## config.mk

```make
export PLATFORM = ihp-sg13g2
export DESIGN_NAME = busca_instrucao
export DESIGN_NICKNAME = d
export VERILOG_FILES = /design/src/rtl/busca_instrucao.sv
export SDC_FILE = /design/constraint.sdc
export NUM_CORES = 1
export LEC_CHECK = 0
export BUFFER_PORTS_ARGS = -buffer_cell sg13g2_buf_2
export CORE_MARGIN = 22
export CORE_UTILIZATION = 31
export DETAILED_ROUTE_END_ITERATION = 12
export GPL_ROUTABILITY_DRIVEN = 0
export SYNTH_ARGS = -nofsm -noshare
export SYNTH_HDL_FRONTEND = slang
export SYNTH_SLANG_ARGS = --single-unit
```

## constraint.sdc

```tcl
create_clock -name clk -period 1.1 [get_ports clk]
set_input_delay 0.11 -clock clk [delete_from_list [all_inputs] [get_ports clk]]
set_output_delay 0.11 -clock clk [all_outputs]
set_load 0.02 [all_outputs]
```

## src/rtl/busca_instrucao.sv

```systemverilog
`default_nettype none
// ============================================================================
// busca_instrucao: instruction fetch stage (PC, capture register, run FSM)
// Rev 1.0
// ============================================================================
module busca_instrucao #(
  parameter logic [7:0] END_FINAL = 8'hFF,
  parameter logic [7:0] END_RESET = 8'h00
) (
  input  logic       clk,
  input  logic       rst,
  input  logic       inicio,
  input  logic [7:0] end_inicio,
  input  logic       espera,
  input  logic       desvio,
  input  logic [7:0] alvo,
  input  logic [7:0] instrucao,
  output logic [7:0] endereco,
  output logic [7:0] instr_reg,
  output logic [7:0] pc_instr,
  output logic       instr_valida,
  output logic       executando,
  output logic [7:0] contador
);

  localparam logic [1:0] S_OCIOSO = 2'd0;
  localparam logic [1:0] S_BUSCA  = 2'd1;
  localparam logic [1:0] S_FIM    = 2'd2;

  logic [1:0] r_state;
  logic [1:0] w_next_state;

  logic [7:0] r_pc;
  logic [7:0] r_instr;
  logic [7:0] r_pc_instr;
  logic       r_valida;
  logic [7:0] r_contador;

  logic       w_em_busca;
  logic       w_start;
  logic       w_desvio;
  logic       w_espera;
  logic       w_fetch;
  logic       w_halt;
  logic [7:0] w_cont_inc;

  // Branch beats stall, stall beats fetch; all three only matter in BUSCA.
  assign w_em_busca = (r_state == S_BUSCA);
  assign w_start    = !w_em_busca && inicio;
  assign w_desvio   = w_em_busca && desvio;
  assign w_espera   = w_em_busca && !desvio && espera;
  assign w_fetch    = w_em_busca && !desvio && !espera;
  assign w_halt     = w_fetch && (r_pc == END_FINAL);
  assign w_cont_inc = (r_contador == 8'hFF) ? 8'hFF : r_contador + 8'd1;

  always_ff @(posedge clk or posedge rst) begin
    if (rst) begin
      r_state <= S_OCIOSO;
    end else begin
      r_state <= w_next_state;
    end
  end

  always_comb begin
    w_next_state = r_state;
    case (r_state)
      S_OCIOSO: if (inicio) w_next_state = S_BUSCA;
      S_BUSCA:  if (w_halt) w_next_state = S_FIM;
      S_FIM:    if (inicio) w_next_state = S_BUSCA;
      default:  w_next_state = S_OCIOSO;
    endcase
  end

  always_comb begin
    executando = (r_state == S_BUSCA);
  end

  always_ff @(posedge clk or posedge rst) begin
    if (rst) begin
      r_pc       <= END_RESET;
      r_instr    <= 8'h00;
      r_pc_instr <= 8'h00;
      r_valida   <= 1'b0;
      r_contador <= 8'h00;
    end else if (w_start) begin
      r_pc       <= end_inicio;
      r_contador <= 8'h00;
      r_valida   <= 1'b0;
    end else if (w_desvio) begin
      r_pc     <= alvo;
      r_valida <= 1'b0;
    end else if (w_fetch) begin
      r_instr    <= instrucao;
      r_pc_instr <= r_pc;
      r_valida   <= 1'b1;
      r_pc       <= r_pc + 8'd1;
      r_contador <= w_cont_inc;
    end else if (!w_espera) begin
      // Idle or finished: drop the valid flag, everything else holds.
      r_valida <= 1'b0;
    end
  end

  assign endereco     = r_pc;
  assign instr_reg    = r_instr;
  assign pc_instr     = r_pc_instr;
  assign instr_valida = r_valida;
  assign contador     = r_contador;

endmodule
`default_nettype wire

```

# Yosys cells after proc, flatten, opt, wreduce, memory -nomap -nowiden
# Index checks and enable logic that the tools add are counted.
# classes
n_eq_ne	8
add_sub_neg	2
n_bitwise	2
n_reduce_logical	16
n_mux	14
# ops
op	count
$mux 8	7
$add 8x1->8 const B	2
$eq 8x8->1 const B	2
$logic_and 1x1->1	6
$mux 1	4
$mux 2	2
$ne 2x1->1 const B	2
$ne 4x3->1 const B	1
$pmux 2 s2	1
$reduce_and 2->1	2
$logic_not 1->1	3
$reduce_and 3->1	1
$reduce_bool 3->1	1
$eq 2x1->1 const B	1
$eq 2x2->1 const B	1
$logic_not 2->1	1
$ne 2x2->1 const B	1
$not 1->1	2
$reduce_bool 2->1	1
$reduce_or 2->1	1
# word_totals
output_inout_bits	34
ff_bits	35
inputBits	29

# Depth between registers and ports, before layout
# Gate-level depths: netlist (run 1).
# logic_depth
word_depth	7
ltp_mapped	7

# Worst setup path after synthesis (run 1)
# Ideal clock, no wire load.
# synth_timing
kind	flip-flop to flip-flop
from	register r_contador[1] (netlist: contador[1])
to	register r_contador[6] (netlist: contador[6])
period_less_slack_ps	1044
setup_time_ps	121
path_stages_with_launch	5
path_slack_ps	56
required_ps	979
arrival_time_ps	923
path_cell_list	dfrbpq_1 > nand4_1 > nor4_2 > and4_1 > nor3_2
# synth_via
elab_chain_cells	5
# synth_lines
item	line_no	source
start, declared	37	logic [7:0] r_contador;
start signal, assigned	97	r_contador <= w_cont_inc;
$add 8x1->8 / $eq 8x8->1 (equally long branches)	54	assign w_cont_inc = (r_contador == 8'hFF) ? 8'hFF : r_contador + 8'd1;
$mux 8 (*)	54	
$mux 8 (*)	92	end else if (w_fetch) begin
$mux 8 (*)	89	end else if (w_desvio) begin
$mux 8 (*)	85	end else if (w_start) begin
# Every way passes the cells marked *; elsewhere a longest branch is shown, timed or not. The select of a mux whose other input is x is not followed.
# A chain may end at the register's enable or synchronous reset.

# Worst setup path in the final report (run 1)
# layout_timing
from	register r_state[1]
to	register r_pc[1] (netlist: endereco[1])
# layout_via
elab_chain_cells	4
# layout_lines
item	line_no	source
start, declared	30	logic [1:0] r_state;
start signal, assigned	60	r_state <= w_next_state;
$eq 2x1->1 (*)	48	assign w_em_busca = (r_state == S_BUSCA);
$logic_and 1x1->1 (tied with other cells)	50	assign w_desvio = w_em_busca && desvio;
$mux 8 (tied with other cells)	89	
$mux 8 / $reduce_bool 3->1 (equally long branches)	-	
end signal, assigned	86	r_pc <= end_inicio;
end signal, assigned	90	r_pc <= alvo;
end signal, assigned	96	r_pc <= r_pc + 8'd1;
end, declared	33	logic [7:0] r_pc;
# Every way passes the cells marked *; elsewhere a longest branch is shown, timed or not.

==> flow_summary.toml, run 1 <==
[layout]
final_area_um2 = 4050
finalNetCount = 287
final_cell_mix = "65 x buf_2, 35 x dfrbpq_1, 20 x buf_1"
drive_gt1_share_pct = 32.6
syn2layout_area_growth_pct = 27.5
num_antenna_cells = 0
fill_cells = 645
final_common_cell = "buf_2"

[route]
post_drt_wl_per_cell_um = 28.7
vias = 1497
ant_nets = 0
drt_iter0_drc = 70
wl_um = 7500
drcViolationCount = 0
vias_per_cell = 5.74
drt_first_pass_iters = 4

[die]
core_area_um2 = 9910
die_area_um2 = 21100
ios = 63
die_x_um = 145
tap_cells = 0
dieHeight_um = 145
std_cell_rows = 26
initial_core_util_pct = 32.0

[clocking]
cts_buffer_depth = 2
cts_tree = "built"
clock_latency_ns = 0.23
cts_max_level = 3
clock-sinks = 35
clk_pin_slew_ns = 0.04
cts_root_buf = "buf_4"
numCtsBuffers = 9

[sta]
finalSetupViolCount = 0
worst_pin_slew_ns = 0.236
fin_skew_ns = 0.00772
slew_violations = 0
rsz0062_at_grt = "false"
period_share_pct = 92.8
min_period_ns = 1.02
relSlewSlack_pct = 90.6
hold_violations = 0
clock.fmax_mhz = 980
tns_ns = 0
fanout_violations = 0

[yosys]
synth_top_area_share_pct = 54.0
synth.distinct_cells = 34
postSynthAreaPerCell_um2 = 19.5
ys_seq_area_share_pct = 54.0
yosys_warnings = 1
syn_inst = 163
synth_fp_nets = 192
synth_area_um2 = 3170
ys_ff_latch = 35
synth_area_leaders = "dfrbpq_1 54%, mux2_1 10%, o21ai_1 3.7%"
yosysTopAreaCell = "dfrbpq_1"

[global_route]
grt_max_degree = 9
metal2_usage_pct = 11.6
grt.metal4_usage_pct = 0
grt_pass1_vias = 1625
overflow = 0
grt_use_metal3_pct = 8.31
antenna_found_initial = 0
grt_usage_pct = 4.87
grt-busiest-layer = "Metal2"
grt_pass1_wl_um = 11100

[power]
p_leak_nw = 382
worst_ir_drop_vdd_uv = 7270
power_density_nw_per_um2 = 1140

[placed_design]
hpwl_um = 6050
io_buffers = 62
post_dp_cell_area_um2 = 3870

[critical_path]
crit_fanout = 8
cp_data_arrival_time_ns = 1.12
worstPathCellList = "nand2b_2, inv_8, buf_1, nand3_1, mux2_1, o21ai_1"
crit_path_end_kind = "register"
crit_type = "reg2reg"
critPathRequiredTime_ns = 1.20
path_buf_inv = 2
cp_top_family = "simple AND/OR/NAND/NOR gates"
slowest_delay_ns = 0.19
cp_slowest_cell = "dfrbpq_1"
start_kind = "register"

[hold_path]
worst_hold_path_type = "in2reg"

[run_status]
status = "completed"

[job]
drv_cap = 0
==> layout make-up <==
type / instances / area (µm²) / area share (%)
Timing Repair Buffer: 89 / 820 / 20.3
Multi-Input combinational cell: 113 / 1290 / 31.8
Sequential cell: 35 / 1710 / 42.4
Inverter: 10 / 67.1 / 1.66
Clock inverter: 5 / 27.2 / 0.673
Clock buffer: 9 / 131 / 3.23
==> worst register-to-register path: cells and delay by family, from the launching register on <==
kind	cells	stage delay (ns)
AO/OA/AOI/OAI	1	0.08
buffers and inverters	2	0.14
flip-flops	1	0.19
multiplexers	1	0.16
AND/OR/NAND/NOR	2	0.32
==> cells by family (layout without fill, tap and decap cells) <==
family | count (synthesis) | after routing | share of synthesized area [%]
xor+xnor | 3 | 3 | 1.37
simple gates | 63 | 63 | 19.4
buf+inv | 15 | 113 | 5.55
compound gates | 29 | 29 | 9.32
flops | 35 | 35 | 54.0
mux | 18 | 18 | 10.3
==> stage by stage <==
| step | power (mW) | std cells | setup slack, ns | hold WS [ns] | util (%) |
|---|---|---|---|---|---|
| floorplan | 3.39 | 163 | 0.0558 | 0.169 | - |
| global placement | 4.02 | 245 | 0.0213 | 0.278 | 39.0 |
| detailed placement | 4.04 | 245 | 0.00710 | 0.277 | 39.0 |
| CTS | 4.68 | 260 | 0.0134 | 0.0376 | 40.7 |
| global route | 4.87 | 261 | 0.0116 | 0.0284 | 40.8 |
| finish | 4.63 | 261 | 0.0791 | 0.0509 | 40.8 |
==> Yosys cell counts <==
| cell | instances |
|---|---|
| nand2b_1 | 3 |
| nor2b_1 | 4 |
| or2_1 | 1 |
| inv_1 | 9 |
| or3_1 | 1 |
| and2_1 | 3 |
| nand3_1 | 8 |
| and3_1 | 4 |
| a21o_1 | 1 |
| xnor2_1 | 1 |
| buf_16 | 1 |
| buf_8 | 2 |
| nand3b_1 | 2 |
| nor4_2 | 1 |
| and4_1 | 3 |
| nor3_2 | 1 |
| a21oi_1 | 7 |
| buf_2 | 1 |
| nand2b_2 | 1 |
| a22oi_1 | 4 |
| xor2_1 | 2 |
| buf_1 | 1 |
| nand2_1 | 7 |
| o21ai_1 | 13 |
| dfrbpq_1 | 35 |
| nor2_1 | 11 |
| inv_8 | 1 |
| a221oi_1 | 4 |
| mux2_1 | 18 |
| nand2_2 | 1 |
| nor2_2 | 1 |
| nor3_1 | 7 |
| nor4_1 | 1 |
| nand4_1 | 3 |
==> power by group <==
part / internal (mW) / switching (mW) / total [mW]
registers: 2.36 / 0.207 / 2.57
clock network: 0.313 / 0.312 / 0.626
logic: 0.631 / 0.801 / 1.43
total: 3.31 / 1.32 / 4.63
==> routing by layer <==
| metal | wire [µm] | share of wire (%) | up-vias |
|---|---|---|---|
| Metal5 | 0 | 0 | - |
| Metal4 | 99 | 1.3 | 0 |
| Metal3 | 3480 | 46 | 17 |
| Metal2 | 3920 | 52 | 673 |
| Metal1 | - | - | 807 |
==> worst paths after layout <==
| path | end | depth (start not counted) | from | slack (ns) |
|---|---|---|---|---|
| max reg2reg | endereco[1]$_DFFE_PP0P_ | 6 | r_state[1]$_DFFE_PP0P_ | 0.08 |
| max in group asynchronous | contador[5]$_DFFE_PP0P_ | 3 | rst | 0.57 |
| min reg2reg | instr_valida$_DFFE_PP0P_ | 2 | instr_valida$_DFFE_PP0P_ | 0.30 |
| max | endereco[1]$_DFFE_PP0P_ | 6 | r_state[1]$_DFFE_PP0P_ | 0.08 |
| min | endereco[1]$_DFFE_PP0P_ | 3 | end_inicio[1] | 0.05 |
| min in group asynchronous | instr_reg[6]$_DFFE_PP0P_ | 2 | rst | 0.22 |
==> what timing repair did <==
action	in CTS	in global routing
pin swaps	1	1
endpoints found under the setup margin	1	17
setup buffers	1	1
resized for setup	0	1
hold buffers	0	0
No activity file was read; power rests on OpenSTA's default activity.
==> run 2: changes to the inputs <==
--- a/config.mk
+++ b/config.mk
@@ -11,4 +11,5 @@
 export DETAILED_ROUTE_END_ITERATION = 12
 export GPL_ROUTABILITY_DRIVEN = 0
+export REMOVE_ABC_BUFFERS = 1
 export SYNTH_ARGS = -nofsm -noshare
 export SYNTH_HDL_FRONTEND = slang
==> constraint.sdc (replaced) <==
create_clock -name clk -period 1.1 [get_ports clk]
set_input_delay 0.11 -clock clk [delete_from_list [all_inputs] [get_ports clk]]
set_output_delay 0.11 -clock clk [all_outputs]
set_load 0.005 [all_outputs]
==> run 2 against run 1 <==
Clock power is 1% lower. First-iteration DRC count stayed put. Utilization is 0.13 points lower. Worst setup slack worse by 0.0069 ns. Sequential power hardly changed. Clock skew is 0.0027 ns lower. Hold slack better by 0.0030 ns. Non-clock buffer count is 2 lower. Cell count is 0.77% lower. Largest power group unchanged. Combinational power is 20% lower. Cell area is 0.31% lower.
==> flow_summary.toml, run 2 (synthesis results as in run 1) <==
[critical_path]
worstPathCellList = "nand2b_2, inv_8, buf_1, and3_1, a21oi_1, nor3_1"
critPathRequiredTime_ns = 1.20
cp_top_family = "simple AND/OR/NAND/NOR gates"
path_buf_inv = 2
crit_type = "reg2reg"
cp_slowest_cell = "dfrbpq_1"
slowest_delay_ns = 0.19
cp_data_arrival_time_ns = 1.12
start_kind = "register"
crit_path_end_kind = "register"
crit_fanout = 8

[global_route]
grt_pass1_vias = 1505
grt_usage_pct = 4.79
grt_pass1_wl_um = 10700
antenna_found_initial = 0
grt_max_degree = 9
overflow = 0

[die]
tap_cells = 0
ios = 63
std_cell_rows = 26
dieHeight_um = 145
die_x_um = 145
initial_core_util_pct = 32.0
core_area_um2 = 9910
die_area_um2 = 21100

[clocking]
cts_max_level = 3
cts_buffer_depth = 2
cts_root_buf = "buf_4"
clock_latency_ns = 0.23
clock-sinks = 35
numCtsBuffers = 9
ctsHoldBuffers = 0
cts_tree = "built"
clk_pin_slew_ns = 0.04

[route]
drt_first_pass_iters = 4
vias = 1466
vias_per_cell = 5.66
drcViolationCount = 0
ant_nets = 0
wl_um = 7260
post_drt_wl_per_cell_um = 28.0
drt_iter0_drc = 70

[placed_design]
hpwl_um = 5860
io_buffers = 62
post_dp_cell_area_um2 = 3850

[sta]
min_period_ns = 1.03
slew_violations = 0
fanout_violations = 0
fin_skew_ns = 0.00505
hold_violations = 0
finalSetupViolCount = 0
clock.fmax_mhz = 973
relSlewSlack_pct = 90.7
period_share_pct = 93.4
worst_pin_slew_ns = 0.233

[hold_path]
worst_hold_path_type = "in2reg"

[power]
switchingPower_mw = 1.04
finalPower_mw = 4.33
p_int_mw = 3.30
swShare_pct = 23.9
clkPwrFrac_pct = 14.3
worst_ir_drop_vdd_uv = 6230
p_comb_share_pct = 26.6
power_density_nw_per_um2 = 1070
p_leak_nw = 386
p_seq_share_pct = 59.1

[layout]
final_common_cell = "buf_2"
final_util_pct = 40.7
finalNetCount = 285
final_area_um2 = 4030
drive_gt1_share_pct = 33.6
syn2layout_area_growth_pct = 27.1
final_cell_mix = "68 x buf_2, 35 x dfrbpq_1, 18 x mux2_1"
num_antenna_cells = 0

[job]
drv_cap = 0

[run_status]
status = "completed"
[run 2: layout make-up]
type / count / area [µm²]
Inverter: 10 / 67.1
Multi-Input combinational cell: 113 / 1290
Timing Repair Buffer: 87 / 804
Fill cell: 635 / 5870
Clock inverter: 5 / 27.2
Clock buffer: 9 / 131
Sequential cell: 35 / 1710
[run 2: through the flow]
step	hold WS (ns)	std cells	setup slack (ns)	setup TNS, ns
4_1_cts	0.0446	257	0.0619	0
5_1_grt	0.0353	259	-0.00345	-0.00345
3_5_place_dp	0.290	243	0.0738	0
3_3_place_gp	0.286	243	0.104	0
6_report	0.0539	259	0.0722	0
2_1_floorplan	0.169	158	-0.111	-0.850
[run 2: final timing paths]
path                                              start                       end  slack [ns]  cells past startpoint
worst max register to register   r_state[1]$_DFFE_PP0P_   contador[2]$_DFFE_PP0P_        0.07                      6
max in group asynchronous                           rst  instr_reg[0]$_DFFE_PP0P_        0.58                      4
worst max-delay path             r_state[1]$_DFFE_PP0P_   contador[2]$_DFFE_PP0P_        0.07                      6
min in group asynchronous                           rst   endereco[1]$_DFFE_PP0P_        0.28                      2
worst min-delay path                      end_inicio[1]   endereco[1]$_DFFE_PP0P_        0.05                      3
worst min register to register  pc_instr[0]$_DFFE_PP0P_   pc_instr[0]$_DFFE_PP0P_        0.31                      2
[run 2: timing repair]
| action | in CTS | in global routing |
|---|---|---|
| setup buffers | 0 | 2 |
| endpoints found under the setup margin | 0 | 6 |
| gates resized for setup | 0 | 1 |
[run 2: worst min-delay path, stage by stage]
cell and delay [ns]:
buf_2 0.06, nand2_1 0.04, o21ai_1 0.04
[run 2: layer usage]
layer	up-vias	track usage, %	routed length (µm)
Metal1	808	-	-
Metal2	643	11.5	3830
Metal3	15	8.08	3380
Metal4	0	0	46
Metal5	-	0	0
[run 2: power by group through the flow]
stage | clock (mW) | sequential, mW | combinational, mW
detailed placement | 0 | 2.59 | 1.18
global route | 0.682 | 2.61 | 1.28
global placement | 0 | 2.57 | 1.18
finish | 0.620 | 2.56 | 1.15
CTS | 0.635 | 2.57 | 1.19
floorplan | 0 | 2.62 | 0.467
==> run 3: changes to the inputs <==
ABC_AREA = 1   (was unset)
==> run 3 against run 2 <==
Critical endpoint is now contador[3]$_DFFE_PP0P_. Die area barely moved. Combinational power up 22%. Synthesized area about the same. Sequential share of layout area shrank 0.78 points. Worst setup slack got worse by 0.022 ns. Routed wire length up 1.1%. Via count is 9.1% higher.
==> flow_summary.toml, run 3 <==
[placed_design]
dp_slack_ns = 0.0239
hpwl_um = 5920
io_buffers = 62

[sta]
hold_violations = 0
fin_ws_ns = 0.0500
fin_skew_ns = 0.00640
finalSetupViolCount = 0
relSlewSlack_pct = 91.4
tns_ns = 0
worst_pin_slew_ns = 0.217
rsz0062_at_grt = "true"
min_period_ns = 1.05
fanout_violations = 0
period_share_pct = 95.5
slew_violations = 0
clock.fmax_mhz = 952

[die]
die_x_um = 145
die_area_um2 = 21100
tap_cells = 0
dieHeight_um = 145
initial_core_util_pct = 32.1
std_cell_rows = 26
ios = 63
core_area_um2 = 9910

[global_route]
grt_pass1_vias = 1657
grt_usage_pct = 4.81
antenna_found_initial = 0
grt_pass1_wl_um = 11000
overflow = 0
grt_max_degree = 9

[yosys]
yosys_warnings = 1
synth_area_um2 = 3180
syn_inst = 194
synth_top_area_share_pct = 54.0
ys_top_cells_by_count = "35 x dfrbpq_1, 28 x nand2_1, 23 x o21ai_1"
postSynthAreaPerCell_um2 = 16.4
ys_seq_area_share_pct = 54.0
ys_ff_latch = 35
synth_ff_type = "dfrbpq_1"
yosysTopAreaCell = "dfrbpq_1"
synth.most_common_cell = "dfrbpq_1"
synth_area_leaders = "dfrbpq_1 54%, o21ai_1 6.6%, nand2_1 6.4%"
synth.distinct_cells = 26

[route]
metal4_length_um = 73
drt-metal2-wl_um = 3780
drcViolationCount = 0
top_layer_used = "Metal4"
drt_first_pass_iters = 4
drt_iter0_drc = 61
post_drt_wl_per_cell_um = 24.7
vias_per_cell = 5.39
ant_nets = 0
vias = 1600
wl_metal3_um = 3480
wl_um = 7340

[clocking]
cts_tree = "built"
clk_pin_slew_ns = 0.04
clock-sinks = 35
numCtsBuffers = 9
cts_root_buf = "buf_4"
ctsHoldBuffers = 0
cts_buffer_depth = 2
cts_max_level = 3
clock_latency_ns = 0.23

[layout]
num_antenna_cells = 0
syn2layout_area_growth_pct = 29.5
final_common_cell = "buf_2"
final_cell_mix = "72 x buf_2, 34 x dfrbpq_1, 26 x nand2_1"
drive_gt1_share_pct = 35.0
multiInputGateArea_um2 = 1260
regArea_um2 = 1720
fill_cells = 647
finalNetCount = 323

[hold_path]
worst_hold_path_type = "in2reg"
hp-start = "instrucao[1]"

[critical_path]
cp_data_arrival_time_ns = 1.15
crit_type = "reg2reg"
critPathRequiredTime_ns = 1.20
critPathLaunch = "contador[2]$_DFFE_PP0P_"
start_kind = "register"
crit_fanout = 4
crit_path_end_kind = "register"
rr_startpoint = "contador[2]$_DFFE_PP0P_"

[power]
finalPower_mw = 4.59
worst_ir_drop_vdd_uv = 6290
power_density_nw_per_um2 = 1120
p_leak_nw = 379

[run_status]
status = "completed"

[job]
drv_cap = 0
==> run 3: where the power goes <==
part           switching [mW]  internal, mW
Sequential              0.193          2.37
Combinational           0.703         0.696
Clock                   0.316         0.313
==> run 3: final timing paths <==
check	end	slack (ns)	cells past startpoint
max	contador[3]$_DFFE_PP0P_	0.05	8
min	instr_reg[1]$_DFFE_PP0P_	0.08	2
max reg2reg	contador[3]$_DFFE_PP0P_	0.05	8
min reg2reg	pc_instr[3]$_DFFE_PP0P_	0.29	2
max in group asynchronous	endereco[5]$_DFFE_PP0P_	0.59	4
min in group asynchronous	pc_instr[3]$_DFFE_PP0P_	0.13	2
==> run 3: critical path, stage by stage, from the launching register on <==
cell      delay (ns)
dfrbpq_1        0.20
nand3_1         0.14
nor2_2          0.09
nand2_2         0.07
nor2_2          0.09
nand3_1         0.14
o21ai_1         0.08
nand2_1         0.07
o21ai_1         0.04
==> run 3: repair_timing <==
| item | in CTS | in global routing |
|---|---|---|
| endpoints found under the hold margin | 0 | 0 |
| gates resized for setup | 0 | 10 |
| cloned | 0 | 0 |
| setup buffers | 0 | 7 |
| pin swaps | 1 | 3 |
| setup endpoints to repair | 1 | 28 |
==> run 3: kinds of logic (layout without fill, tap and decap cells) <==
| kind of cell | after synthesis | count (layout) | synth area share (%) |
|---|---|---|---|
| AO/OA/AOI/OAI | 44 | 44 | 13.1 |
| AND/OR/NAND/NOR | 73 | 73 | 20.1 |
| buffers and inverters | 31 | 134 | 6.63 |
| XOR/XNOR | 1 | 1 | 0.457 |
| multiplexers | 10 | 10 | 5.71 |
| flip-flops | 35 | 35 | 54.0 |
==> run 3: per-stage QoR <==
stage	instances	utilization (%)	area, µm²	hold WS (ns)
after floorplan	188	-	3110	0.241
after global placement	276	39.1	3880	0.278
after detailed placement	276	39.1	3880	0.282
after CTS	290	40.7	4030	0.0656
after global routing	297	41.5	4110	0.0511
final	297	41.5	4110	0.0758
==> run 3: layout make-up <==
cell class	count	area share [%]
repair buffers	95	20.1
inverters	25	3.62
multi-input cells	128	30.7
clock inverters	5	0.662
flip-flops and latches	35	41.7
clock buffers	9	3.18
==> run 3: layer usage <==
metal | GRT usage [%] | vias up
Metal1 | - | 873
Metal2 | 11.3 | 714
Metal3 | 8.26 | 13
Metal4 | 0 | 0
Metal5 | 0 | -
